===== config.mk =====
export PLATFORM = asap7
export DESIGN_NAME = tmds_encoder
export DESIGN_NICKNAME = d
export VERILOG_FILES = /design/src/rtl/tmds_encoder.sv
export SDC_FILE = /design/constraint.sdc
export NUM_CORES = 1
export LEC_CHECK = 0
export BUFFER_PORTS_ARGS = -buffer_cell BUFx2_ASAP7_75t_R
export CAP_MARGIN = 5
export CORE_MARGIN = 1
export CORE_UTILIZATION = 53
export CORNER = BC
export CTS_CLUSTER_SIZE = 25
export DETAILED_ROUTE_END_ITERATION = 8
export PLACE_DENSITY = 0.78
export SKIP_LAST_GASP = 1
export SLEW_MARGIN = 20
export SYNTH_ARGS = -nofsm -noshare
export SYNTH_HDL_FRONTEND = slang
export SYNTH_SLANG_ARGS = --single-unit

===== constraint.sdc =====
# times in ps, capacitances in fF
create_clock -name clk -period 440 [get_ports clk]
set_clock_uncertainty 10 [all_clocks]
set_input_delay 44 -clock clk [delete_from_list [all_inputs] [get_ports clk]]
set_output_delay 44 -clock clk [all_outputs]
set_load 0.5 [all_outputs]

===== src/rtl/tmds_encoder.sv =====
// rtl/tmds_encoder.sv - DVI/HDMI TMDS 8b/10b channel encoder with running disparity
module tmds_encoder #(
    parameter int CNT_W = 5
) (
    input  logic             clk,
    input  logic             rstn,
    input  logic [7:0]       i_data,
    input  logic             i_de,
    input  logic             i_c0,
    input  logic             i_c1,
    output logic [9:0]       o_tmds,
    output logic [CNT_W-1:0] o_cnt
);

    localparam logic signed [CNT_W-1:0] EIGHT = CNT_W'(8);
    localparam logic signed [CNT_W-1:0] TWO   = CNT_W'(2);

    localparam logic [9:0] CTRL_00 = 10'b1101010100;
    localparam logic [9:0] CTRL_01 = 10'b0010101011;
    localparam logic [9:0] CTRL_10 = 10'b0101010100;
    localparam logic [9:0] CTRL_11 = 10'b1010101011;

    // Stage 1 state: transition-minimised word plus delayed control.
    logic [8:0] q_m;
    logic       de;
    logic       c0;
    logic       c1;

    logic [3:0] n1_d;
    logic       xnor_mode;
    logic [8:0] q_m_d;

    // Stage 2 state: running disparity after the symbol on o_tmds.
    logic signed [CNT_W-1:0] cnt;

    logic [3:0]              n1_q;
    logic signed [CNT_W-1:0] n1_s;
    logic signed [CNT_W-1:0] n0_s;
    logic signed [CNT_W-1:0] diff;
    logic                    cnt_pos;
    logic                    cnt_neg;
    logic [9:0]              tmds_d;
    logic signed [CNT_W-1:0] cnt_d;

    // Pick XOR/XNOR chaining from the input popcount and build q_m.
    always_comb begin
        n1_d = '0;
        for (int i = 0; i < 8; i++) begin
            n1_d = n1_d + {3'b000, i_data[i]};
        end
        xnor_mode = (n1_d > 4'd4) || ((n1_d == 4'd4) && !i_data[0]);
        q_m_d     = '0;
        q_m_d[0]  = i_data[0];
        for (int i = 1; i < 8; i++) begin
            q_m_d[i] = xnor_mode ? ~(q_m_d[i-1] ^ i_data[i]) : (q_m_d[i-1] ^ i_data[i]);
        end
        q_m_d[8] = ~xnor_mode;
    end

    // Stage 1 register: q_m travels with its de/c0/c1 so symbols never mix.
    always_ff @(posedge clk) begin
        if (!rstn) begin
            q_m <= '0;
            de  <= 1'b0;
            c0  <= 1'b0;
            c1  <= 1'b0;
        end else begin
            q_m <= q_m_d;
            de  <= i_de;
            c0  <= i_c0;
            c1  <= i_c1;
        end
    end

    // Choose inversion to steer the running disparity back towards zero.
    always_comb begin
        n1_q = '0;
        for (int i = 0; i < 8; i++) begin
            n1_q = n1_q + {3'b000, q_m[i]};
        end
        n1_s    = CNT_W'(n1_q);
        n0_s    = EIGHT - n1_s;
        diff    = n1_s - n0_s;
        cnt_neg = cnt[CNT_W-1];
        cnt_pos = !cnt[CNT_W-1] && (cnt != '0);
        tmds_d  = CTRL_00;
        cnt_d   = '0;
        if (!de) begin
            unique case ({c1, c0})
                2'b00:   tmds_d = CTRL_00;
                2'b01:   tmds_d = CTRL_01;
                2'b10:   tmds_d = CTRL_10;
                default: tmds_d = CTRL_11;
            endcase
            cnt_d = '0;
        end else if ((cnt == '0) || (diff == '0)) begin
            tmds_d = {~q_m[8], q_m[8], q_m[8] ? q_m[7:0] : ~q_m[7:0]};
            cnt_d  = q_m[8] ? (cnt + diff) : (cnt - diff);
        end else if ((cnt_pos && (n1_s > n0_s)) || (cnt_neg && (n0_s > n1_s))) begin
            tmds_d = {1'b1, q_m[8], ~q_m[7:0]};
            cnt_d  = cnt + (q_m[8] ? TWO : '0) - diff;
        end else begin
            tmds_d = {1'b0, q_m[8], q_m[7:0]};
            cnt_d  = cnt + diff - (q_m[8] ? '0 : TWO);
        end
    end

    // Stage 2 register: output symbol and disparity.
    always_ff @(posedge clk) begin
        if (!rstn) begin
            o_tmds <= CTRL_00;
            cnt    <= '0;
        end else begin
            o_tmds <= tmds_d;
            cnt    <= cnt_d;
        end
    end

    assign o_cnt = cnt;

endmodule


==> results.sh, run 1 <==
export IMPL_status="complete, no violations"
export IMPL_n_fill_cell=296
export IMPL_cts_buffers=3
export IMPL_via_per_inst=5.736
export IMPL_ant_nets=0
export IMPL_yosysTopAreaCell="DFFHQNx1"
export IMPL_synth_flop_cell="DFFHQNx1"
export IMPL_drv_slew=0
export IMPL_dieArea_um2=89.55
export IMPL_routed_wl_um=428
export IMPL_synthTopCellsByCount="INVx1, DFFHQNx1, XNOR2x2, AND2x2, FAx1"
export IMPL_post_route_period_util_pct=97.62
export IMPL_row_count=27
export IMPL_dr_total_vias=1870
export IMPL_ys_types=35
export IMPL_yosys_register_bits=26
export IMPL_worstSetupPathType="flip-flop to flip-flop"
export IMPL_cts_tree="built"
export IMPL_grt_pass1_wl_um=735
export IMPL_drcViolationCount=0
export IMPL_synthArstFlopShare_pct=0
export IMPL_finalHoldViolCount=0
export IMPL_yosys_warnings=1
export IMPL_hold_slack_ps=5.543
export IMPL_grt_max_degree=16
export IMPL_fin_ws_ps=10.48
export IMPL_cap_violations=0
export IMPL_syn2layout_area_growth_pct=17.73
export IMPL_final_area_um2=34.76
export IMPL_post_route_min_period_ps=429.5
export IMPL_critPathArrivalTime_ps=449
export IMPL_ios=28
export IMPL_holdCritPathClass="primary input to flip-flop"
export IMPL_dr_pass1_iters=4
export IMPL_grt_ovfl_total=0
export IMPL_gp_congestion=0.5428
export IMPL_synth_most_common_cell="INVx1"
export IMPL_endpoint_kind="flip-flop"
export IMPL_cts_htree_levels=1
export IMPL_diodes=0
export IMPL_syn_num_nets=253
export IMPL_cp_required_ps=460
export IMPL_holdBufCountCts=0
export IMPL_crit_fanout=6
export IMPL_relSlewSlack_pct=77.13
export IMPL_syn_area_um2=29.52
export IMPL_cp_start_kind="flip-flop"
export IMPL_start_util_pct=54.74
export IMPL_seq_area_um2=7.596
export IMPL_rsz0062_at_grt="true"
export IMPL_die_w_um=9.463
export IMPL_io_buffers=26
export IMPL_cts_sinks=26
export IMPL_worst_pin_slew_ps=73.20
export IMPL_grt_usage_pct=6.211
export IMPL_finalSetupViolCount=0
export IMPL_clk_latency_ps=37
export IMPL_die_y_um=9.463
export IMPL_clockBufferDepth=2
export IMPL_drive_gt1_share_pct=51.84
export IMPL_synth_top_area_share_pct=25.68
export IMPL_clkTransAtPathRegs_ps=31
export IMPL_multi_input_area_um2=19.03
export IMPL_fmax_mhz=2328
export IMPL_synthTopCellsByArea="DFFHQNx1, XNOR2x2, FAx1, INVx1, AND2x2"
export IMPL_drt_initial_drc_count=62
export IMPL_place_area_um2=33.88
export IMPL_nets=301
export IMPL_dpl_hpwl_um=368.7
export IMPL_clockRootBuffer="BUFx2"
export IMPL_core_area_um2=53.93
export IMPL_avgSynthCellArea_um2=0.1312
export IMPL_place_ws_ps=8.393
export IMPL_ys_seq_area_share_pct=25.68
export IMPL_wl_per_cell_um=1.313
export IMPL_synth_cells=225
export IMPL_grt_pass1_vias=1875
==> final cells by class <==
class | count | area share [%]
multi-input combinational | 147 | 54.74
sequential | 26 | 21.85
timing repair buffer | 53 | 12.58
inverter | 41 | 5.201
tap | 54 | 4.530
clock buffer | 4 | 0.9648
tie | 1 | 0.1258
==> timing repair <==
action | CTS | global route
setup buffers | 0 | 6
resized for setup | 0 | 1
endpoints found under the hold margin | 0 | 0
endpoints found under the setup margin | 0 | 2
==> cells by family after synthesis <==
logic type / share of synthesized area, %
AND/OR/NAND/NOR: 23.56
XOR/XNOR: 15.21
buffers and inverters: 9.728
other: 0.1481
adder cells (fa/ha/maj): 11.26
AO/OA/AOI/OAI: 14.42
flip-flops: 25.68
==> critical path, stage by stage, from the launching register on <==
cell,delay (ps)
DFFHQNx2,51
FAx1,48
FAx1,43
INVx1,15
FAx1,44
BUFx3,26
NOR2x2,10
XOR2x2,28
XNOR2x2,31
FAx1,26
FAx1,45
OAI21x1,9
OA211x2,20
OA21x2,15
==> cell usage in the layout (no fill, tap or decap), types with 2 or more instances in the layout <==
cell type | synthesis | layout
AOI211x1 | 6 | 6
OR4x1 | 4 | 4
NOR2x1 | 6 | 6
MAJx2 | 2 | 2
NAND2x2 | 3 | 3
AOI21x1 | 2 | 2
AO211x2 | 3 | 3
NAND2x1 | 5 | 5
OA211x2 | 5 | 5
AO21x1 | 5 | 5
OA21x2 | 5 | 5
OR3x1 | 4 | 4
XOR2x2 | 6 | 6
AND4x2 | 7 | 7
NOR2x2 | 2 | 2
OAI21x1 | 4 | 4
AND2x2 | 20 | 20
BUFx3 | 1 | 25
AND4x1 | 6 | 6
OR2x2 | 5 | 5
BUFx2 | 6 | 29
BUFx6f | 2 | 2
FAx1 | 15 | 15
INVx1 | 41 | 40
AND3x1 | 4 | 4
DFFHQNx1 | 26 | 25
XNOR2x2 | 22 | 22
==> flip-flops by register name, summed over array words and instances, names as in the netlist <==
signal	cells
o_tmds	10
o_cnt	4
de	1
c1	1
c0	1
q_m	9
==> per-stage QoR <==
stage	TNS (ps)	cells	util, %
floorplan	-157.1	225	-
global placement	0	316	62.83
detailed placement	0	316	62.83
CTS	0	320	63.45
global route	-7.085	326	64.45
finish	0	326	64.45
==> path summary, 6_finish.rpt <==
kind / startpoint / end / slack, ps / cells past startpoint
setup / recovery: q_m[0] / o_cnt[3] / 10 / 13
hold / removal: i_c0 / c0 / 6 / 2
hold reg to reg: q_m[5] / o_tmds[5] / 40 / 2
setup reg to reg: q_m[0] / o_cnt[3] / 10 / 13
==> per-layer routing <==
metal	vias up	wire length (um)	track usage, %	share of wire, %
M4	13	38	2.035	8.9
M5	0	12	1.643	2.8
M6	0	0	0	0
M1	780	-	-	-
M7	-	0	0	0
M3	95	226	13.59	53
M2	982	150	12.68	35
Power of run 1 is not shown: default switching activity piles up to over one toggle a cycle in this logic, so the estimate is an artifact.
==> run 2, diff against run 1 <==
Settings changed: ABC_AREA from default to 1.
==> run 2 against run 1 <==
  * Utilization up 1.0 points
  * Routed wire length up 4.2%
  * Hold slack lost 1.3 ps
  * Via count up 3.5%
  * Count of clock-buffer cells in the layout decreased by 1
  * Sequential cell count unchanged
  * Worst setup slack gained 12 ps
  * Non-clock buffer count up 5
  * Synthesized cell count up 7.1%
  * First-iteration DRC count decreased by 24%
  * Critical endpoint unchanged
  * Largest cell class unchanged
==> results.sh, run 2 <==
export IMPL_wl_m4_um=34
export IMPL_cp_start_kind="flip-flop"
export IMPL_synthTopCellsByCount="INVx1, DFFHQNx1, NOR2x1, AOI21x1, NAND2x1"
export IMPL_nets=325
export IMPL_wl_m2_um=155
export IMPL_gp_congestion=0.5483
export IMPL_hold_path_depth=2
export IMPL_holdCritPathClass="primary input to flip-flop"
export IMPL_clk_latency_ps=38
export IMPL_via_per_inst=5.531
export IMPL_syn2layout_area_growth_pct=20.50
export IMPL_finalHoldViolCount=0
export IMPL_post_route_period_util_pct=94.85
export IMPL_holdBufCountCts=0
export IMPL_cts_resized=0
export IMPL_dpl_hpwl_um=404.7
export IMPL_drcViolationCount=0
export IMPL_rsz0062_at_grt="false"
export IMPL_m3_length_um=241
export IMPL_worst_pin_slew_ps=89.33
export IMPL_cap_violations=0
export IMPL_grt_usage_pct=6.853
export IMPL_synth_flop_cell="DFFHQNx1"
export IMPL_dieArea_um2=89.02
export IMPL_avgSynthCellArea_um2=0.1216
export IMPL_diodes=0
export IMPL_cts_tree="built"
export IMPL_core_area_um2=53.93
export IMPL_ys_types=28
export IMPL_synth_cells=241
export IMPL_fin_ws_ps=22.68
export IMPL_ant_nets=0
export IMPL_clockRootBuffer="BUFx2"
export IMPL_grt_max_degree=16
export IMPL_drive_gt1_share_pct=40.20
export IMPL_clockBufferDepth=2
export IMPL_highest_layer="M5"
export IMPL_syn_area_um2=29.31
export IMPL_syn_num_nets=269
export IMPL_grt_ovfl_total=0
export IMPL_place_inst=340
export IMPL_yosys_register_bits=26
export IMPL_post_route_min_period_ps=417.3
export IMPL_cts_buffers=3
export IMPL_grt_pass1_vias=1933
export IMPL_largest_register_ffs=10
export IMPL_ios=28
export IMPL_dr_pass1_iters=3
export IMPL_critPathArrivalTime_ps=437
export IMPL_cp_required_ps=460
export IMPL_place_ws_ps=-52.88
export IMPL_die_w_um=9.435
export IMPL_synth_top_area_share_pct=25.87
export IMPL_drv_slew=0
export IMPL_grt_pass1_wl_um=789
export IMPL_synthTopCellsByArea="DFFHQNx1, FAx1, XOR2x2, INVx1, AOI21x1"
export IMPL_layout_commonest_cell="INVx1"
export IMPL_dr_total_vias=1936
export IMPL_clkTransAtPathRegs_ps=33
export IMPL_status="complete, no violations"
export IMPL_r2r_slack_ps=23
export IMPL_cts_htree_levels=1
export IMPL_endpoint_kind="flip-flop"
export IMPL_top_register="o_tmds"
export IMPL_io_buffers=26
export IMPL_row_count=27
export IMPL_crit_fanout=3
export IMPL_ys_seq_area_share_pct=25.87
export IMPL_r2r_cells=13
export IMPL_final_cell_mix="INVx1, BUFx3, BUFx2"
export IMPL_finalSetupViolCount=0
export IMPL_cts_sinks=26
export IMPL_start_util_pct=54.34
export IMPL_yosys_warnings=1
export IMPL_routed_wl_um=446
export IMPL_finalNonFillerCells=350
export IMPL_die_y_um=9.435
export IMPL_yosysTopAreaCell="DFFHQNx1"
export IMPL_relSlewSlack_pct=72.08
export IMPL_worstSetupPathType="flip-flop to flip-flop"
export IMPL_synth_most_common_cell="INVx1"
export IMPL_synthArstFlopShare_pct=0
export IMPL_fmax_mhz=2396
export IMPL_drt_initial_drc_count=47
export IMPL_wl_per_cell_um=1.274
## run 2: changes by cell type in the layout (fill, tap and decap cells not counted), sizes merged, moves of 12 or more
| cell | delta |
|---|---|
| NOR2 | +12 |
| INV | +12 |
| AOI21 | +17 |
| XNOR2 | -17 |
| NAND2 | +13 |
## run 2: path summary, 6_finish.rpt
path	to	from
setup / recovery	o_cnt[3]	q_m[0]
hold / removal	de	i_de
setup reg to reg	o_cnt[3]	q_m[0]
hold reg to reg	o_tmds[5]	q_m[5]
## run 2: kinds of logic after synthesis
family / synth area share [%]
AO/OA/AOI/OAI: 21.14
XOR/XNOR: 11.00
adder cells (fa/ha/maj): 11.34
buffers and inverters: 10.10
flip-flops: 25.87
other: 0.1493
AND/OR/NAND/NOR: 20.40
## run 2: metrics by stage
step	utilization [%]	hold WS (ps)	area (um2)	TNS [ps]
4_1_cts	65.31	3.500	35.23	0
6_report	65.48	4.249	35.31	0
2_1_floorplan	-	35.21	29.31	-56.49
3_3_place_gp	63.96	37.42	34.50	-96.92
3_5_place_dp	63.96	37.92	34.50	-170.7
5_1_grt	65.48	1.278	35.31	0
## run 2: per-layer routing
| metal | vias to the layer above | track usage [%] |
|---|---|---|
| M6 | 0 | 0 |
| M4 | 19 | 1.711 |
| M1 | 805 | - |
| M5 | 0 | 2.078 |
| M7 | - | 0 |
| M3 | 67 | 14.94 |
| M2 | 1045 | 14.25 |
## run 2: worst max-delay path: stages, from the launching register on
cell	delay [ps]
DFFHQNx1	50
FAx1	48
FAx1	34
INVx1	14
FAx1	43
BUFx3	19
XOR2x2	27
FAx1	33
BUFx3	21
FAx1	23
FAx1	40
NAND2x1	14
OA21x2	17
OA21x2	15
## run 2: what timing repair did
item	in CTS	in global routing
setup endpoints to repair	12	2
setup buffers	5	1
pin swaps	2	1
## run 2: cell type report
class / instances / area [um2]
Tie cell: 1 / 0.04374
Timing Repair Buffer: 58 / 4.811
Inverter: 52 / 2.289
Sequential cell: 26 / 7.582
Fill cell: 285 / 18.62
Clock buffer: 3 / 0.2187
Multi-Input combinational cell: 155 / 18.72
Clock inverter: 1 / 0.07290
Tap cell: 54 / 1.575
Power of run 2 is left out for the same reason.
==> run 3, diff against run 2 <==
Settings changed: RECOVER_POWER from default to 100.
==> run 3 against run 2 <==
  * Sequential cell count did not move
  * First-iteration DRC count fell by 4.3%
  * Global-route usage did not move
  * Final cell count did not move
  * Cell area fell by 0.37%
  * Critical endpoint unchanged
==> results.sh, run 3 (same netlist as run 2, synthesis figures left out) <==
export IMPL_nets=325
export IMPL_drt_initial_drc_count=45
export IMPL_relSlewSlack_pct=71.85
export IMPL_cap_violations=0
export IMPL_clk_latency_ps=38
export IMPL_ant_nets=0
export IMPL_syn2layout_area_growth_pct=20.05
export IMPL_clockRootBuffer="BUFx2"
export IMPL_dieArea_um2=89.02
export IMPL_crit_path_top_delay_cell="DFFHQNx1"
export IMPL_diodes=0
export IMPL_routed_wl_um=449
export IMPL_slowest_delay_ps=50
export IMPL_drive_gt1_share_pct=39.86
export IMPL_die_w_um=9.435
export IMPL_grt_pass1_vias=1933
export IMPL_endpoint_kind="flip-flop"
export IMPL_cp_required_ps=460
export IMPL_crit_fanout=3
export IMPL_seq_area_um2=7.582
export IMPL_start_util_pct=54.34
export IMPL_wl_m2_um=158
export IMPL_cts_resized=0
export IMPL_die_y_um=9.435
export IMPL_m3_length_um=241
export IMPL_wl_per_cell_um=1.283
export IMPL_worstSetupPathType="flip-flop to flip-flop"
export IMPL_startpoint="q_m[0]"
export IMPL_fmax_mhz=2399
export IMPL_cts_buffers=3
export IMPL_critPathArrivalTime_ps=437
export IMPL_status="complete, no violations"
export IMPL_gp_congestion=0.5483
export IMPL_final_area_um2=35.18
export IMPL_dpl_hpwl_um=404.7
export IMPL_drv_slew=0
export IMPL_grt_max_degree=16
export IMPL_row_count=27
export IMPL_clkTransAtPathRegs_ps=33
export IMPL_worstReg2RegStart="q_m[0]"
export IMPL_fin_setup_tns_ps=0
export IMPL_rsz0062_at_grt="false"
export IMPL_core_area_um2=53.93
export IMPL_path_cells="FAx1 > FAx1 > INVx1 > FAx1 > BUFx3 > XOR2x2 > FAx1 > BUFx3 > FAx1 > FAx1 > NAND2x1 > OA21x2 > OA21x2"
export IMPL_worst_pin_slew_ps=90.08
export IMPL_post_route_min_period_ps=416.8
export IMPL_cts_tree="built"
export IMPL_worst_path_most_repeated_cell="FAx1"
export IMPL_holdBufCountCts=0
export IMPL_finalSetupViolCount=0
export IMPL_clockBufferDepth=2
export IMPL_dr_total_vias=1931
export IMPL_ios=28
export IMPL_n_fill_cell=289
export IMPL_dr_pass1_iters=2
export IMPL_cts_htree_levels=1
export IMPL_top_register="o_tmds"
export IMPL_finalHoldViolCount=0
export IMPL_place_ws_ps=-52.88
export IMPL_cp_start_kind="flip-flop"
export IMPL_drcViolationCount=0
export IMPL_final_cell_mix="INVx1, BUFx2, DFFHQNx1"
export IMPL_post_route_period_util_pct=94.74
export IMPL_largest_register_ffs=10
export IMPL_grt_pass1_wl_um=789
export IMPL_grt_ovfl_total=0
export IMPL_io_buffers=26
export IMPL_fin_ws_ps=23.16
export IMPL_via_per_inst=5.517
export IMPL_grt_usage_pct=6.853
export IMPL_multi_input_area_um2=18.66
export IMPL_cts_sinks=26
export IMPL_holdCritPathClass="primary input to flip-flop"
export IMPL_wl_m4_um=34
export IMPL_hold_path_startpoint="i_c0"
export IMPL_place_area_um2=34.50
export IMPL_layout_commonest_cell="INVx1"
-- run 3: area by class of cell --
type / count / share of cell area, %
Multi-Input combinational cell: 155 / 53.05
Tie cell: 1 / 0.1243
Clock buffer: 3 / 0.6216
Clock inverter: 1 / 0.2072
Tap cell: 54 / 4.476
Inverter: 52 / 6.506
Sequential cell: 26 / 21.55
Timing Repair Buffer: 58 / 13.47
-- run 3: path summary, 6_finish.rpt --
check | cells past startpoint | endpoint | slack [ps]
worst max register to register | 13 | o_cnt[3] | 23
worst min-delay path | 2 | c0 | 4
worst min register to register | 2 | o_tmds[5] | 37
worst max-delay path | 13 | o_cnt[3] | 23
-- run 3: through the flow --
stage               util [%]  instances  hold WS, ps
finish                 65.23        350        4.430
global route           65.23        350        1.278
CTS                    65.31        349        3.500
detailed placement     63.96        340        37.92
global placement       63.96        340        37.42
floorplan                  -        241        35.21
-- run 3: layer usage --
metal  track usage, %  part of all wire [%]
M2              14.25                    35
M3              14.94                    54
M4              1.711                   7.6
M5              2.078                   3.3
M6                  0                     0
M7                  0                     0
-- run 3: what timing repair did --
action | 4_1_cts | 5_1_grt
setup buffers | 5 | 1
endpoints found under the setup margin | 12 | 2
pin swaps | 2 | 1
-- run 3: critical path, delay by kind of cell, from the launching register on --
kind                     cells  cell delay, ps
flip-flops                   1              50
XOR/XNOR                     1              27
adder cells (fa/ha/maj)      6             220
AND/OR/NAND/NOR              1              14
buffers and inverters        3              53
AO/OA/AOI/OAI                2              31
Power of run 3 is left out for the same reason.
